[src/rtl/tespar_frame_ctrl.sv]
// -----------------------------------------------------------------------------
// tespar_frame_ctrl
//
// Frame sequencer and symbol histogrammer for the TESPAR encoder path.
// Accepts one frame of signed 8-bit samples, forwards them to the encoder as
// registered strobed words, and counts the 5-bit alphabet symbols returned by
// the encoder into 32 saturating bins. At frame end the bins are streamed out
// one per handshake and each is cleared as it is read.
//
// Optional feature (compile-time macro TESPAR_SAT_FLAG_EN):
//   adds output sat_flag, set when any bin increment is blocked by saturation,
//   cleared when RUN is entered, held through DUMP so it can be sampled with
//   done.
//
// Ports:
//   clk, reset          single rising-edge clock, asynchronous active-high reset
//   start               frame start request, honoured only in IDLE
//   s_valid/s_ready     sample handshake (s_ready high only in RUN)
//   s_data              signed sample
//   enc_data/enc_stb    registered sample to encoder, one-cycle update strobe
//   enc_clr             one-cycle encoder clear on the first RUN cycle
//   enc_symbol          encoder alphabet symbol, qualified by enc_sym_valid
//   m_valid/m_ready     bin output handshake
//   m_bin/m_count       bin index and bin count
//   busy                high in any state except IDLE
//   done                one-cycle pulse after the final bin is accepted
//   sat_flag            (TESPAR_SAT_FLAG_EN only) saturation indicator
// -----------------------------------------------------------------------------
module tespar_frame_ctrl #(
  parameter int FRAME_LEN = 256,
  parameter int DRAIN_CYC = 2,
  parameter int CNT_W     = 8
) (
  input  logic                    clk,
  input  logic                    reset,
  input  logic                    start,
  input  logic                    s_valid,
  output logic                    s_ready,
  input  logic signed [7:0]       s_data,
  output logic signed [7:0]       enc_data,
  output logic                    enc_stb,
  output logic                    enc_clr,
  input  logic [4:0]              enc_symbol,
  input  logic                    enc_sym_valid,
  output logic                    m_valid,
  input  logic                    m_ready,
  output logic [4:0]              m_bin,
  output logic [CNT_W-1:0]        m_count,
  output logic                    busy,
  output logic                    done
`ifdef TESPAR_SAT_FLAG_EN
  ,
  output logic                    sat_flag
`endif
);

  localparam int NUM_BINS = 32;
  localparam int SAMPLE_W = (FRAME_LEN > 1) ? $clog2(FRAME_LEN) : 1;
  localparam int DRAIN_W  = (DRAIN_CYC > 1) ? $clog2(DRAIN_CYC) : 1;
  localparam logic [CNT_W-1:0] CNT_MAX = '1;

  typedef enum logic [1:0] {
    ST_IDLE,
    ST_RUN,
    ST_DRAIN,
    ST_DUMP
  } state_e;

  state_e                 state_q, state_d;
  logic [SAMPLE_W-1:0]    sample_cnt_q, sample_cnt_d;
  logic [DRAIN_W-1:0]     drain_cnt_q, drain_cnt_d;
  logic [4:0]             dump_idx_q, dump_idx_d;
  logic [CNT_W-1:0]       bin_q [NUM_BINS];
  logic [CNT_W-1:0]       bin_d [NUM_BINS];

  logic                   s_ready_q, s_ready_d;
  logic signed [7:0]      enc_data_q, enc_data_d;
  logic                   enc_stb_q, enc_stb_d;
  logic                   enc_clr_q, enc_clr_d;
  logic                   m_valid_q, m_valid_d;
  logic                   busy_q, busy_d;
  logic                   done_q, done_d;

  logic                   start_ok;
  logic                   sample_acc;
  logic                   count_en;
  logic                   dump_hs;
  logic                   bin_at_max;

  // done_q is high only in the first IDLE cycle after a dump; a start request
  // coincident with done is deliberately dropped.
  assign start_ok   = (state_q == ST_IDLE) && start && !done_q;
  assign sample_acc = s_ready_q && s_valid;
  assign count_en   = (state_q == ST_RUN) || (state_q == ST_DRAIN);
  assign dump_hs    = m_valid_q && m_ready;
  assign bin_at_max = (bin_q[enc_symbol] == CNT_MAX);

  // Next-state and registered-output decode.
  // NOTE: every always_comb output gets a default first, so no path can leave
  // a signal unassigned and infer a latch.
  always_comb begin
    state_d      = state_q;
    sample_cnt_d = sample_cnt_q;
    drain_cnt_d  = drain_cnt_q;
    dump_idx_d   = dump_idx_q;

    case (state_q)
      ST_IDLE: begin
        if (start_ok) begin
          state_d      = ST_RUN;
          sample_cnt_d = '0;
        end
      end
      ST_RUN: begin
        if (sample_acc) begin
          if (sample_cnt_q == SAMPLE_W'(FRAME_LEN - 1)) begin
            state_d      = ST_DRAIN;
            sample_cnt_d = '0;
            drain_cnt_d  = '0;
          end else begin
            sample_cnt_d = sample_cnt_q + SAMPLE_W'(1);
          end
        end
      end
      ST_DRAIN: begin
        if (drain_cnt_q == DRAIN_W'(DRAIN_CYC - 1)) begin
          state_d     = ST_DUMP;
          drain_cnt_d = '0;
          dump_idx_d  = '0;
        end else begin
          drain_cnt_d = drain_cnt_q + DRAIN_W'(1);
        end
      end
      ST_DUMP: begin
        if (dump_hs) begin
          // Index wraps 31 -> 0, leaving m_bin at 0 for the next frame.
          dump_idx_d = dump_idx_q + 5'd1;
          if (dump_idx_q == 5'd31) begin
            state_d = ST_IDLE;
          end
        end
      end
      default: state_d = ST_IDLE;
    endcase

    enc_data_d = sample_acc ? s_data : enc_data_q;
    enc_stb_d  = sample_acc;
    enc_clr_d  = start_ok;
    s_ready_d  = (state_d == ST_RUN);
    m_valid_d  = (state_d == ST_DUMP);
    busy_d     = (state_d != ST_IDLE);
    done_d     = dump_hs && (dump_idx_q == 5'd31);
  end

  // Bin update: counting only in RUN/DRAIN, clearing only on a DUMP handshake,
  // so the two never target the same cycle.
  always_comb begin
    bin_d = bin_q;
    if (count_en && enc_sym_valid && !bin_at_max) begin
      bin_d[enc_symbol] = bin_q[enc_symbol] + CNT_W'(1);
    end
    if (dump_hs) begin
      bin_d[dump_idx_q] = '0;
    end
  end

  // NOTE: sequential state uses non-blocking assignments so every flop samples
  // the pre-edge value of its inputs regardless of statement order.
  always_ff @(posedge clk or posedge reset) begin
    if (reset) begin
      state_q      <= ST_IDLE;
      sample_cnt_q <= '0;
      drain_cnt_q  <= '0;
      dump_idx_q   <= '0;
      s_ready_q    <= 1'b0;
      enc_data_q   <= '0;
      enc_stb_q    <= 1'b0;
      enc_clr_q    <= 1'b0;
      m_valid_q    <= 1'b0;
      busy_q       <= 1'b0;
      done_q       <= 1'b0;
    end else begin
      state_q      <= state_d;
      sample_cnt_q <= sample_cnt_d;
      drain_cnt_q  <= drain_cnt_d;
      dump_idx_q   <= dump_idx_d;
      s_ready_q    <= s_ready_d;
      enc_data_q   <= enc_data_d;
      enc_stb_q    <= enc_stb_d;
      enc_clr_q    <= enc_clr_d;
      m_valid_q    <= m_valid_d;
      busy_q       <= busy_d;
      done_q       <= done_d;
    end
  end

  // NOTE: the bins are built from resettable flops rather than a RAM because a
  // reset mid-frame must return every bin to zero at once.
  always_ff @(posedge clk or posedge reset) begin
    if (reset) begin
      for (int i = 0; i < NUM_BINS; i++) begin
        bin_q[i] <= '0;
      end
    end else begin
      bin_q <= bin_d;
    end
  end

`ifdef TESPAR_SAT_FLAG_EN
  logic sat_flag_q, sat_flag_d;
  logic sat_hit;

  assign sat_hit = count_en && enc_sym_valid && bin_at_max;

  always_comb begin
    sat_flag_d = sat_flag_q | sat_hit;
    if (start_ok) begin
      sat_flag_d = 1'b0;
    end
  end

  always_ff @(posedge clk or posedge reset) begin
    if (reset) begin
      sat_flag_q <= 1'b0;
    end else begin
      sat_flag_q <= sat_flag_d;
    end
  end

  assign sat_flag = sat_flag_q;
`endif

  assign s_ready  = s_ready_q;
  assign enc_data = enc_data_q;
  assign enc_stb  = enc_stb_q;
  assign enc_clr  = enc_clr_q;
  assign m_valid  = m_valid_q;
  assign m_bin    = dump_idx_q;
  assign m_count  = m_valid_q ? bin_q[dump_idx_q] : '0;
  assign busy     = busy_q;
  assign done     = done_q;

endmodule

[config.mk]
export PLATFORM = asap7
export DESIGN_NAME = tespar_frame_ctrl
export DESIGN_NICKNAME = d
export VERILOG_FILES = /design/src/rtl/tespar_frame_ctrl.sv
export SDC_FILE = /design/constraint.sdc
export NUM_CORES = 1
export LEC_CHECK = 0
export ABC_AREA = 1
export BUFFER_PORTS_ARGS = -buffer_cell BUFx2_ASAP7_75t_R
export CELL_PAD_IN_SITES_DETAIL_PLACEMENT = 1
export CELL_PAD_IN_SITES_GLOBAL_PLACEMENT = 1
export CORE_MARGIN = 1.5
export CORE_UTILIZATION = 36
export CORNER = WC
export DETAILED_ROUTE_END_ITERATION = 10
export PLACE_DENSITY_LB_ADDON = 0.12
export SLEW_MARGIN = 20
export SYNTH_ARGS = -nofsm -noshare
export SYNTH_HDL_FRONTEND = slang
export SYNTH_SLANG_ARGS = --single-unit
[constraint.sdc]
# times in ps, capacitances in fF
create_clock -name clk -period 3920 [get_ports clk]
set_input_delay 980 -clock clk [delete_from_list [all_inputs] [get_ports clk]]
set_output_delay 980 -clock clk [all_outputs]
set_load 1 [all_outputs]
Word level (Yosys, flattened, before mapping)
Index checks and enable logic that the tools add are counted.

Register bits: 286. Output and inout port bits: 27.

Add/sub/neg operators: 4. Order comparisons: 4. Equality and inequality tests: 13. Mux-type cells: 32. Bitwise operators: 4. Reductions and logical operators: 20.

Operators with widths (count): 2-to-1 mux 256 bit (2); bitwise AND 256 bit (1); bitwise mux 256 bit (1); inverter 256 bit (1); binary-select mux 8 bit (select 5 bit) (2); demux 8 bit (select 5 bit) (2); 2-to-1 mux 8 bit (10); adder 8 x 1 -> 8 bit (second input constant) (2); equality test 8 bit (second input constant) (2); case mux 8 bit (2 select lines) (1); greater-or-equal comparator 6 bit (second input constant) (2); < comparator 6 x 1 -> 1 bit (second input constant) (2); 2-to-1 mux 2 bit (6); inverter 5 -> 6 bit (2); 2-to-1 mux 5 bit (2); case mux 5 bit (2 select lines) (1); logical AND 1 bit (9); AND reduction 3 bit (3); inequality test 2 bit (second input constant) (4); case mux 2 bit (4 select lines) (1); nonzero test 2 bit (4); equality test 2 bit (second input constant) (3); adder 5 x 1 -> 5 bit (second input constant) (1); equality test 5 bit (second input constant) (1); 8 further kinds (12).

Depth between registers and ports, before layout
Gate-level depths: netlist (run 1).

Depth after elaboration: 10. Depth in mapped cells: 18. Gate-level depth less buffers: 14.

Worst setup path before layout (run 1)
Ideal clock, no wire load.

Path type: input to register. Start point: input port enc_symbol[0]. End point: register bin_q[231] (netlist name). Data arrival time: 1496.5 ps. Required time: 3879.9 ps. Slack: 2383.4 ps. Stages: 18. Buffers on the path: 5. Cell sequence: BUFx6f > INVx5 > BUFx12f > BUFx4f > NOR2x1 > OAI21x1 > AOI21x1 > NOR2x1 > NAND2x1 > NOR2x1 > INVx1 > NAND2x1 > NOR2x1 > AOI21x1 > BUFx12f > BUFx6f > AOI21x1 > AOI211x1.

RTL lines: from (decl) (RTL line 43) `input logic [4:0] enc_symbol,`; to (signal assigned) (RTL line 205) `bin_q <= bin_d;`; to (decl) (RTL line 73) `logic [CNT_W-1:0] bin_q [NUM_BINS];`.

==> results.yml, run 1 <==
layout:
  num-nets-final: 2713
  final_cell_mix: "384 x NAND2x1, 371 x INVx1, 313 x NOR2x1, 286 x DFFASRHQNx1, 286 x TIEHIx1"
  stdcell_area_um2: 338
  n_antenna_cell: 0
  final_common_cell: "NAND2x1"
  final_cells: 2979
  final_util: 0.394
  drive_gt1_frac: 0.106
  area_growth_pct: 8.19
clock_network:
  tritoncts: "built"
  htreeDepth: 1
  path_clk_slew_ps: 22
  cts_setup_buffers: 0
  clock-root-buffer: "BUFx8"
  clk_path_buf_depth: 3
  cts_hold_buffers: 0
  cts.sinks: 286
  cts_buffers: 21
  ctsResizeCount: 0
  clk_latency_ps: 136
synthesis:
  synthArstFlopShare: 1.00
  ys_ff_latch: 286
  syn-cell-area_um2: 313
  ys_types: 35
  ys_warn_count: 1
  syn-mean-instance-area_um2: 0.129
  ys_seq_area_frac: 0.347
  synthFlopType: "DFFASRHQNx1"
  syn_inst: 2427
global_routing:
  grt_pass1_wl_mm: 14.3
  grt_overflow: 0
  grt_pass1_vias: 21300
  grt.total_usage: 0.114
  grt_max_degree: 73
floorplan:
  die_h_um: 32.5
  coreArea_um2: 858
  dieArea_um2: 1050
  initial_core_util: 0.364
  io_pins: 46
  fp.dieW_um: 32.5
  rows: 108
sta:
  hold_ws_ps: 86.4
  setup_violations: 0
  hold_viol: 0
  layout_min_cycle_time_ps: 2096
  fin_crit_sh: 0.535
  fin_skew_ps: 14.4
  slew_viol_final: 0
  fin_setup_tns_ps: 0
  tightest_slew_ps: 260
  slew_headroom: 0.187
  rsz0062_at_grt: "no"
  fmax_mhz: 477
setup_path:
  critPathMaxFanout: 33
  critPathTopFamily: "buffers and inverters"
  cp_slowest_cell: "NAND2x1"
  endpoint_kind: "register"
  required_ps: 4016
  cp_common_cell: "NOR2x1"
  crit_path_cell_trace: "BUFx4 -> BUFx3 -> NAND2x2 -> INVx2 -> BUFx2 -> AOI22x1 -> AO21x1 -> NAND2x1 -> NOR2x1 -> AOI21x1 -> AND2x2 -> AOI21x1 -> BUFx5 -> NAND2x1 -> NOR2x1 -> NOR2x1"
  critPathKind: "in2reg"
  critPathArrivalTime_ps: 2191
  crit_buf_inv: 5
  cpPeakStageDelay_ps: 135
  crit_path_start_kind: "input pin"
route:
  via_count: 23600
  wl_mm: 10.1
  drt_iter0_markers: 437
  ant_nets: 0
  via_per_inst: 7.93
  wl_per_cell_um: 3.40
  drt_pass1_iterations: 4
  drc: 0
job:
  max_cap_violations: 0
place:
  dpl.cell_count: 2937
  numPortBuffers: 45
  dpl_cell_area_um2: 329
  dp_hpwl_mm: 7.24
  gp_congestion: 0.590
status:
  status: "finished clean"
power:
  ir_drop_mv: 0.356
  powerDensity_nw_per_um2: 758
  p_leak_nw: 3580
hold_path:
  hp-class: "reg2reg"
-- registers in the layout (all words and copies together) (netlist names) --
signal	cells
s_ready	1
drain_cnt_q	1
enc_clr	1
m_bin	5
busy	1
m_valid	1
enc_stb	1
state_q	2
sample_cnt_q	8
bin_q	256
done	1
enc_data	8
-- cell type report --
class                           instances  area, um2
Inverter                              382       17.0
Sequential cell                       286        108
Multi-Input combinational cell       1624        175
Timing Repair Buffer                   93       8.88
Fill cell                            5326        520
Clock buffer                           31       8.06
Clock inverter                          6      0.846
Tie cell                              286       12.5
Tap cell                              271       7.90
-- synthesized netlist by cell type (3+ instances only) --
cell	n	area, um2
AO221x1	62	9.04
AND3x1	34	2.97
OA21x2	6	0.612
INVx1	372	16.3
BUFx6f	21	3.06
AOI211x1	20	3.50
AND2x2	80	7.00
NOR2x2	19	2.77
BUFx12f	3	0.787
BUFx4f	9	1.05
AOI21x1	273	31.8
BUFx3	15	1.31
AO21x1	25	2.19
NAND2x1	384	33.6
NAND2x2	32	4.67
AOI221x1	15	3.06
OR3x1	4	0.350
INVx2	8	0.467
BUFx2	83	6.05
DFFASRHQNx1	286	108
OR2x2	3	0.262
OAI21x1	172	20.1
XOR2x2	6	0.962
NOR2x1	313	27.4
OAI22x1	42	6.12
NAND3x1	9	1.44
AO22x1	82	10.8
AOI22x1	39	5.69
-- per-layer routing --
| layer | track usage | vias up | wire, um |
|---|---|---|---|
| M6 | 0 | 0 | 0 |
| M1 | - | 8153 | - |
| M4 | 0.0139 | 85 | 682 |
| M5 | 0.0113 | 0 | 145 |
| M2 | 0.277 | 14200 | 4060 |
| M3 | 0.247 | 1202 | 5230 |
| M7 | 0 | - | 0 |
-- worst paths after layout --
| path | startpoint | to | slack (ps) | depth (start not counted) |
|---|---|---|---|---|
| worst max-delay path | enc_symbol[1] | bin_q[5]$_DFF_PP0_ | 1824 | 16 |
| worst min-delay path | sample_cnt_q[6]$_DFFE_PP0P_ | sample_cnt_q[6]$_DFFE_PP0P_ | 86 | 1 |
| worst max register to register | bin_q[216]$_DFF_PP0_ | bin_q[1]$_DFF_PP0_ | 2976 | 13 |
| worst min register to register | sample_cnt_q[6]$_DFFE_PP0P_ | sample_cnt_q[6]$_DFFE_PP0P_ | 86 | 1 |
| max in group asynchronous | reset | bin_q[69]$_DFF_PP0_ | 2599 | 5 |
| min in group asynchronous | reset | state_q[1]$_DFF_PP0_ | 879 | 2 |
-- through the flow --
step | total power [mW] | setup slack (ps)
5_1_grt | 0.266 | 1804
3_5_place_dp | 0.194 | 1758
3_3_place_gp | 0.191 | 1773
2_1_floorplan | 0.173 | 1547
6_report | 0.257 | 1824
4_1_cts | 0.256 | 1897
-- kinds of logic after synthesis --
| family | count (synthesis) | share of synthesized area |
|---|---|---|
| xor+xnor | 6 | 0.00308 |
| other cells | 1 | 0.000140 |
| buf+inv | 516 | 0.0944 |
| flops | 286 | 0.347 |
| simple gates | 880 | 0.258 |
| compound gates | 738 | 0.298 |
-- worst register-to-register path, stage delays in order, from the launching register on --
cell and delay, ps:
DFFASRHQNx1 95, NOR2x1 29, OAI21x1 38, NAND3x1 42
NAND2x1 34, NOR2x1 37, NAND2x2 82, NOR2x2 62
AND2x2 53, AOI21x1 95, BUFx5 120, NAND2x1 168
NAND2x1 49, AOI21x1 20
-- power by group --
group | internal (mW) | switching, mW | total [mW]
clock | 0.0344 | 0.0277 | 0.0623
sequential | 0.0693 | 0.0112 | 0.0811
combinational | 0.0338 | 0.0766 | 0.113
total | 0.138 | 0.115 | 0.257
No activity file was read; power rests on OpenSTA's default activity.
==> run 2: changes to the inputs <==
Clock period 3920 ps to 2190 ps, I/O delays scaled along.
==> run 2 against run 1 <==
Effect of this change: largest cell class unchanged; sequential cell count stayed put; global-route usage hardly changed; critical path depth is 2 lower; register-to-register slack worse by 1600 ps; die area stayed put; via count is 0.55% lower; clock power is 69% higher; critical path type unchanged.
==> results.yml, run 2 (synthesized netlist as in run 1, its figures left out) <==
global_routing:
  grt_pass1_wl_mm: 14.4
  grt_max_degree: 68
  grt_overflow: 0
  grt.total_usage: 0.114
  grt_pass1_vias: 21100
layout:
  final_util: 0.392
  multi_input_area_um2: 175
  largest_register_ffs: 256
  final_cell_mix: "384 x NAND2x1, 371 x INVx1, 313 x NOR2x1, 286 x DFFASRHQNx1, 286 x TIEHIx1"
  final_common_cell: "NAND2x1"
  n_antenna_cell: 0
  area_growth_pct: 7.69
  top_register: "bin_q"
  num-nets-final: 2709
  fillers: 5332
  drive_gt1_frac: 0.104
  ff_latch_area_um2: 108
power:
  combPwrFrac: 0.445
  swShare: 0.453
  ir_drop_mv: 0.625
  p_clk_frac: 0.233
  powerDensity_nw_per_um2: 1340
  power.switching_mw: 0.204
  seq_power_share: 0.322
  p_leak_nw: 3530
  p_int_mw: 0.244
route:
  wl_per_cell_um: 3.41
  drc: 0
  via_count: 23500
  via_per_inst: 7.91
  wl_m2_mm: 4.16
  ant_nets: 0
  dr.max_layer_used: "M5"
  wl_m4_um: 674
  drt_iter0_markers: 511
  drt_pass1_iterations: 4
  dr_wl_m3_mm: 5.18
  wl_mm: 10.1
floorplan:
  io_pins: 46
  coreArea_um2: 858
  dieArea_um2: 1050
  die_h_um: 32.5
  fp.dieW_um: 32.5
  initial_core_util: 0.364
  rows: 108
setup_path:
  r2r-end: "bin_q[102]$_DFF_PP0_"
  r2r_cells: 12
  critPathKind: "in2reg"
  endpoint_kind: "register"
  critPathMaxFanout: 24
  r2r_start: "bin_q[248]$_DFF_PP0_"
  crit_path_start_kind: "input pin"
  critPathArrivalTime_ps: 1512
  rrSetupSlack_ps: 1386
  required_ps: 2283
clock_network:
  ctsResizeCount: 0
  path_clk_slew_ps: 22
  clk_latency_ps: 134
  tritoncts: "built"
  cts_setup_buffers: 0
  clk_path_buf_depth: 3
  cts_buffers: 20
  cts.sinks: 286
  htreeDepth: 1
  clock-root-buffer: "BUFx8"
  cts_hold_buffers: 0
sta:
  fin_ws_ps: 771
  fin_crit_sh: 0.648
  slew_headroom: 0.177
  slew_viol_final: 0
  hold_viol: 0
  fmax_mhz: 705
  layout_min_cycle_time_ps: 1419
  fin_setup_tns_ps: 0
  fin_skew_ps: 14.5
  tightest_slew_ps: 264
  setup_violations: 0
  rsz0062_at_grt: "no"
job:
  max_cap_violations: 0
place:
  dp_slack_ps: 653
  gp_congestion: 0.599
  dp_hpwl_mm: 7.25
  numPortBuffers: 45
hold_path:
  hold_depth: 1
  holdPathEnd: "sample_cnt_q[6]$_DFFE_PP0P_"
  hp-start: "sample_cnt_q[6]$_DFFE_PP0P_"
  hp-class: "reg2reg"
status:
  status: "finished clean"
## run 2: changes by cell type in the layout (fill, tap and decap cells not counted), sizes merged
cell and change:
BUF -2, CKINVDC -1, INV -3
## run 2: area by class of cell
type                    instances  share of cell area
clock inverters                 2            0.000433
inverters                     382              0.0504
repair buffers                 90              0.0245
clock buffers                  32              0.0232
multi-input cells            1624               0.519
flip-flops and latches        286               0.322
tie cells                     286              0.0371
well taps                     271              0.0235
## run 2: worst max-delay path, stage by stage
cell and delay (ps):
BUFx5 61, BUFx3 89, NOR2x1 122, BUFx2 131, AOI22x1 33, AO21x1 45, NAND2x1 21, NOR2x1 30
NAND2x1 43, NAND3x1 36, XOR2x2 137, BUFx2 116, NOR2x1 46, NOR2x1 22
## run 2: stage by stage
step / hold WS (ps) / area [um2] / cells / total power, mW
global placement: 83.1 / 327 / 2931 / 0.340
detailed placement: 86.4 / 327 / 2933 / 0.343
finish: 86.5 / 337 / 2973 / 0.452
CTS: 86.3 / 335 / 2967 / 0.448
global route: 89.0 / 337 / 2973 / 0.467
floorplan: 80.1 / 325 / 2712 / 0.307
## run 2: how the worst max path moves through the flow
stage / to / startpoint
4_1_cts: bin_q[109]$_DFF_PP0_ / enc_symbol[0]
6_report: bin_q[109]$_DFF_PP0_ / enc_symbol[0]
5_1_grt: bin_q[245]$_DFF_PP0_ / enc_symbol[0]
3_5_place_dp: bin_q[213]$_DFF_PP0_ / enc_symbol[0]
3_3_place_gp: bin_q[21]$_DFF_PP0_ / enc_symbol[0]
2_1_floorplan: bin_q[0]$_DFF_PP0_ / reset
## run 2: power by group through the flow
stage | logic, mW | clock network (mW) | registers (mW)
after CTS | 0.196 | 0.106 | 0.145
after global routing | 0.210 | 0.110 | 0.147
final | 0.201 | 0.105 | 0.145
after global placement | 0.194 | 0 | 0.147
after floorplan | 0.164 | 0 | 0.144
after detailed placement | 0.196 | 0 | 0.147
## run 2: per-layer routing
metal | global-route usage | vias to the layer above
M7 | 0 | -
M6 | 0 | 0
M5 | 0.0115 | 0
M4 | 0.0144 | 88
M3 | 0.244 | 1158
M2 | 0.281 | 14100
M1 | - | 8143
==> run 3: changes to the inputs <==
Clock period 2190 ps to 1230 ps, I/O delays scaled along.
==> run 3 against run 2 <==
Effect of this change: worst setup slack got worse by 630 ps; cell count rose by 0.77%; register-to-register slack got worse by 850 ps; sequential share of layout area fell by 0.20 points; total power rose by 78%; wire length rose by 3.3%; count of clock-buffer cells in the layout fell by 3; core utilization rose by 0.24 points; first-iteration DRC count fell by 20%; sequential power rose by 78%; sequential cell count did not move.
==> results.yml, run 3 (synthesized netlist as in run 1, its figures left out) <==
status:
  status: "finished clean"
floorplan:
  coreArea_um2: 858
  die_h_um: 32.5
  initial_core_util: 0.364
  rows: 108
  fp.dieW_um: 32.5
  dieArea_um2: 1050
  io_pins: 46
route:
  wl_per_cell_um: 3.50
  drc: 0
  dr_wl_m3_mm: 5.27
  drt_iter0_markers: 407
  via_count: 23800
  wl_m4_um: 823
  drt_pass1_iterations: 7
  wl_m2_mm: 4.24
  ant_nets: 0
  via_per_inst: 7.95
  wl_mm: 10.5
sta:
  setup_violations: 0
  slew_viol_final: 0
  hold_ws_ps: 84.5
  layout_min_cycle_time_ps: 1093
  fin_setup_tns_ps: 0
  fmax_mhz: 915
  fin_crit_sh: 0.889
  hold_viol: 0
  tightest_slew_ps: 236
  rsz0062_at_grt: "no"
  slew_headroom: 0.263
  fin_skew_ps: 17.6
layout:
  final_common_cell: "NAND2x1"
  num-nets-final: 2731
  fillers: 5264
  top_register: "bin_q"
  n_antenna_cell: 0
  stdcell_area_um2: 339
  final_cell_mix: "384 x NAND2x1, 371 x INVx1, 313 x NOR2x1, 286 x DFFASRHQNx1, 286 x TIEHIx1"
  final_util: 0.395
  drive_gt1_frac: 0.112
  area_growth_pct: 8.35
  largest_register_ffs: 256
  multi_input_area_um2: 175
  ff_latch_area_um2: 108
hold_path:
  hold_depth: 1
  hp-class: "reg2reg"
  hp-start: "sample_cnt_q[6]$_DFFE_PP0P_"
  holdPathEnd: "sample_cnt_q[6]$_DFFE_PP0P_"
global_routing:
  grt.total_usage: 0.118
  grt_pass1_wl_mm: 14.7
  grt_max_degree: 90
  grt_overflow: 0
  grt_pass1_vias: 21300
clock_network:
  cts_buffers: 21
  clock-root-buffer: "BUFx8"
  cts_setup_buffers: 0
  clk_latency_ps: 138
  tritoncts: "built"
  ctsResizeCount: 0
  cts_hold_buffers: 0
  clk_path_buf_depth: 3
  path_clk_slew_ps: 21
  cts.sinks: 286
  htreeDepth: 1
job:
  max_cap_violations: 0
power:
  p_leak_nw: 3590
  powerDensity_nw_per_um2: 2370
  p_total_mw: 0.803
  ir_drop_mv: 1.06
setup_path:
  cp_common_cell: "AO22x1"
  r2r_cells: 13
  endpoint_kind: "primary output"
  r2r_start: "bin_q[241]$_DFF_PP0_"
  required_ps: 923
  crit_path_cell_trace: "INVx1 -> NOR2x1 -> BUFx6f -> AO22x1 -> AO221x1 -> AO22x1 -> AOI221x1 -> AOI21x1 -> BUFx2"
  cp_slowest_cell: "DFFASRHQNx1"
  critPathTopFamily: "compound AO/OA/AOI/OAI gates"
  rrSetupSlack_ps: 536
  critPathMaxFanout: 54
  critPathKind: "reg2out"
  critPathArrivalTime_ps: 786
  crit_buf_inv: 3
  r2r-end: "bin_q[39]$_DFF_PP0_"
  crit_path_start_kind: "register"
  cpPeakStageDelay_ps: 113
place:
  numPortBuffers: 45
  dpl_cell_area_um2: 330
  gp_congestion: 0.601
  dp_hpwl_mm: 7.44
==> run 3: cell count changes in the layout (fill, tap and decap cells not counted) <==
cell,delta
BUFx6f,+13
BUFx12,-2
INVx5,+1
BUFx2,+3
INVx6,+1
BUFx3,+7
BUFx12f,-2
INVx4,-1
INVx8,+1
BUFx5,+2
BUFx16f,+2
BUFx10,-5
INVx3,+3
==> run 3: layout make-up <==
type                    instances  share of cell area
inverters                     382              0.0502
tie cells                     286              0.0369
multi-input cells            1624               0.516
clock inverters                 7             0.00181
repair buffers                111              0.0308
well taps                     271              0.0233
clock buffers                  29              0.0213
flip-flops and latches        286               0.320
==> run 3: power by group <==
part / internal (mW) / leakage, nW / switching [mW]
registers: 0.221 / 547 / 0.0370
clock network: 0.0975 / 163 / 0.0868
logic: 0.110 / 2880 / 0.247
total: 0.429 / 3590 / 0.371
==> run 3: worst max-delay path by stage <==
stage | startpoint | endpoint | slack, ps | cells past startpoint
4_1_cts | m_bin[0]$_DFFE_PP0P_ | m_count[1] | 141 | 9
5_1_grt | m_bin[0]$_DFFE_PP0P_ | m_count[1] | 114 | 9
3_3_place_gp | enc_symbol[1] | bin_q[193]$_DFF_PP0_ | 123 | 15
2_1_floorplan | reset | bin_q[0]$_DFF_PP0_ | 240 | 1
6_report | m_bin[0]$_DFFE_PP0P_ | m_count[3] | 137 | 9
3_5_place_dp | enc_symbol[1] | bin_q[193]$_DFF_PP0_ | 117 | 15
==> run 3: stage by stage <==
step | std cells | setup slack [ps]
floorplan | 2712 | 240
global placement | 2956 | 123
detailed placement | 2956 | 117
CTS | 2992 | 141
global route | 2996 | 114
finish | 2996 | 137
==> run 3: metal layers <==
layer	global-route usage	part of all wire	up-vias
M7	0	0	-
M4	0.0272	0.079	85
M1	-	-	8188
M3	0.248	0.50	1194
M6	0	0.000095	0
M2	0.281	0.40	14300
M5	0.0134	0.014	2
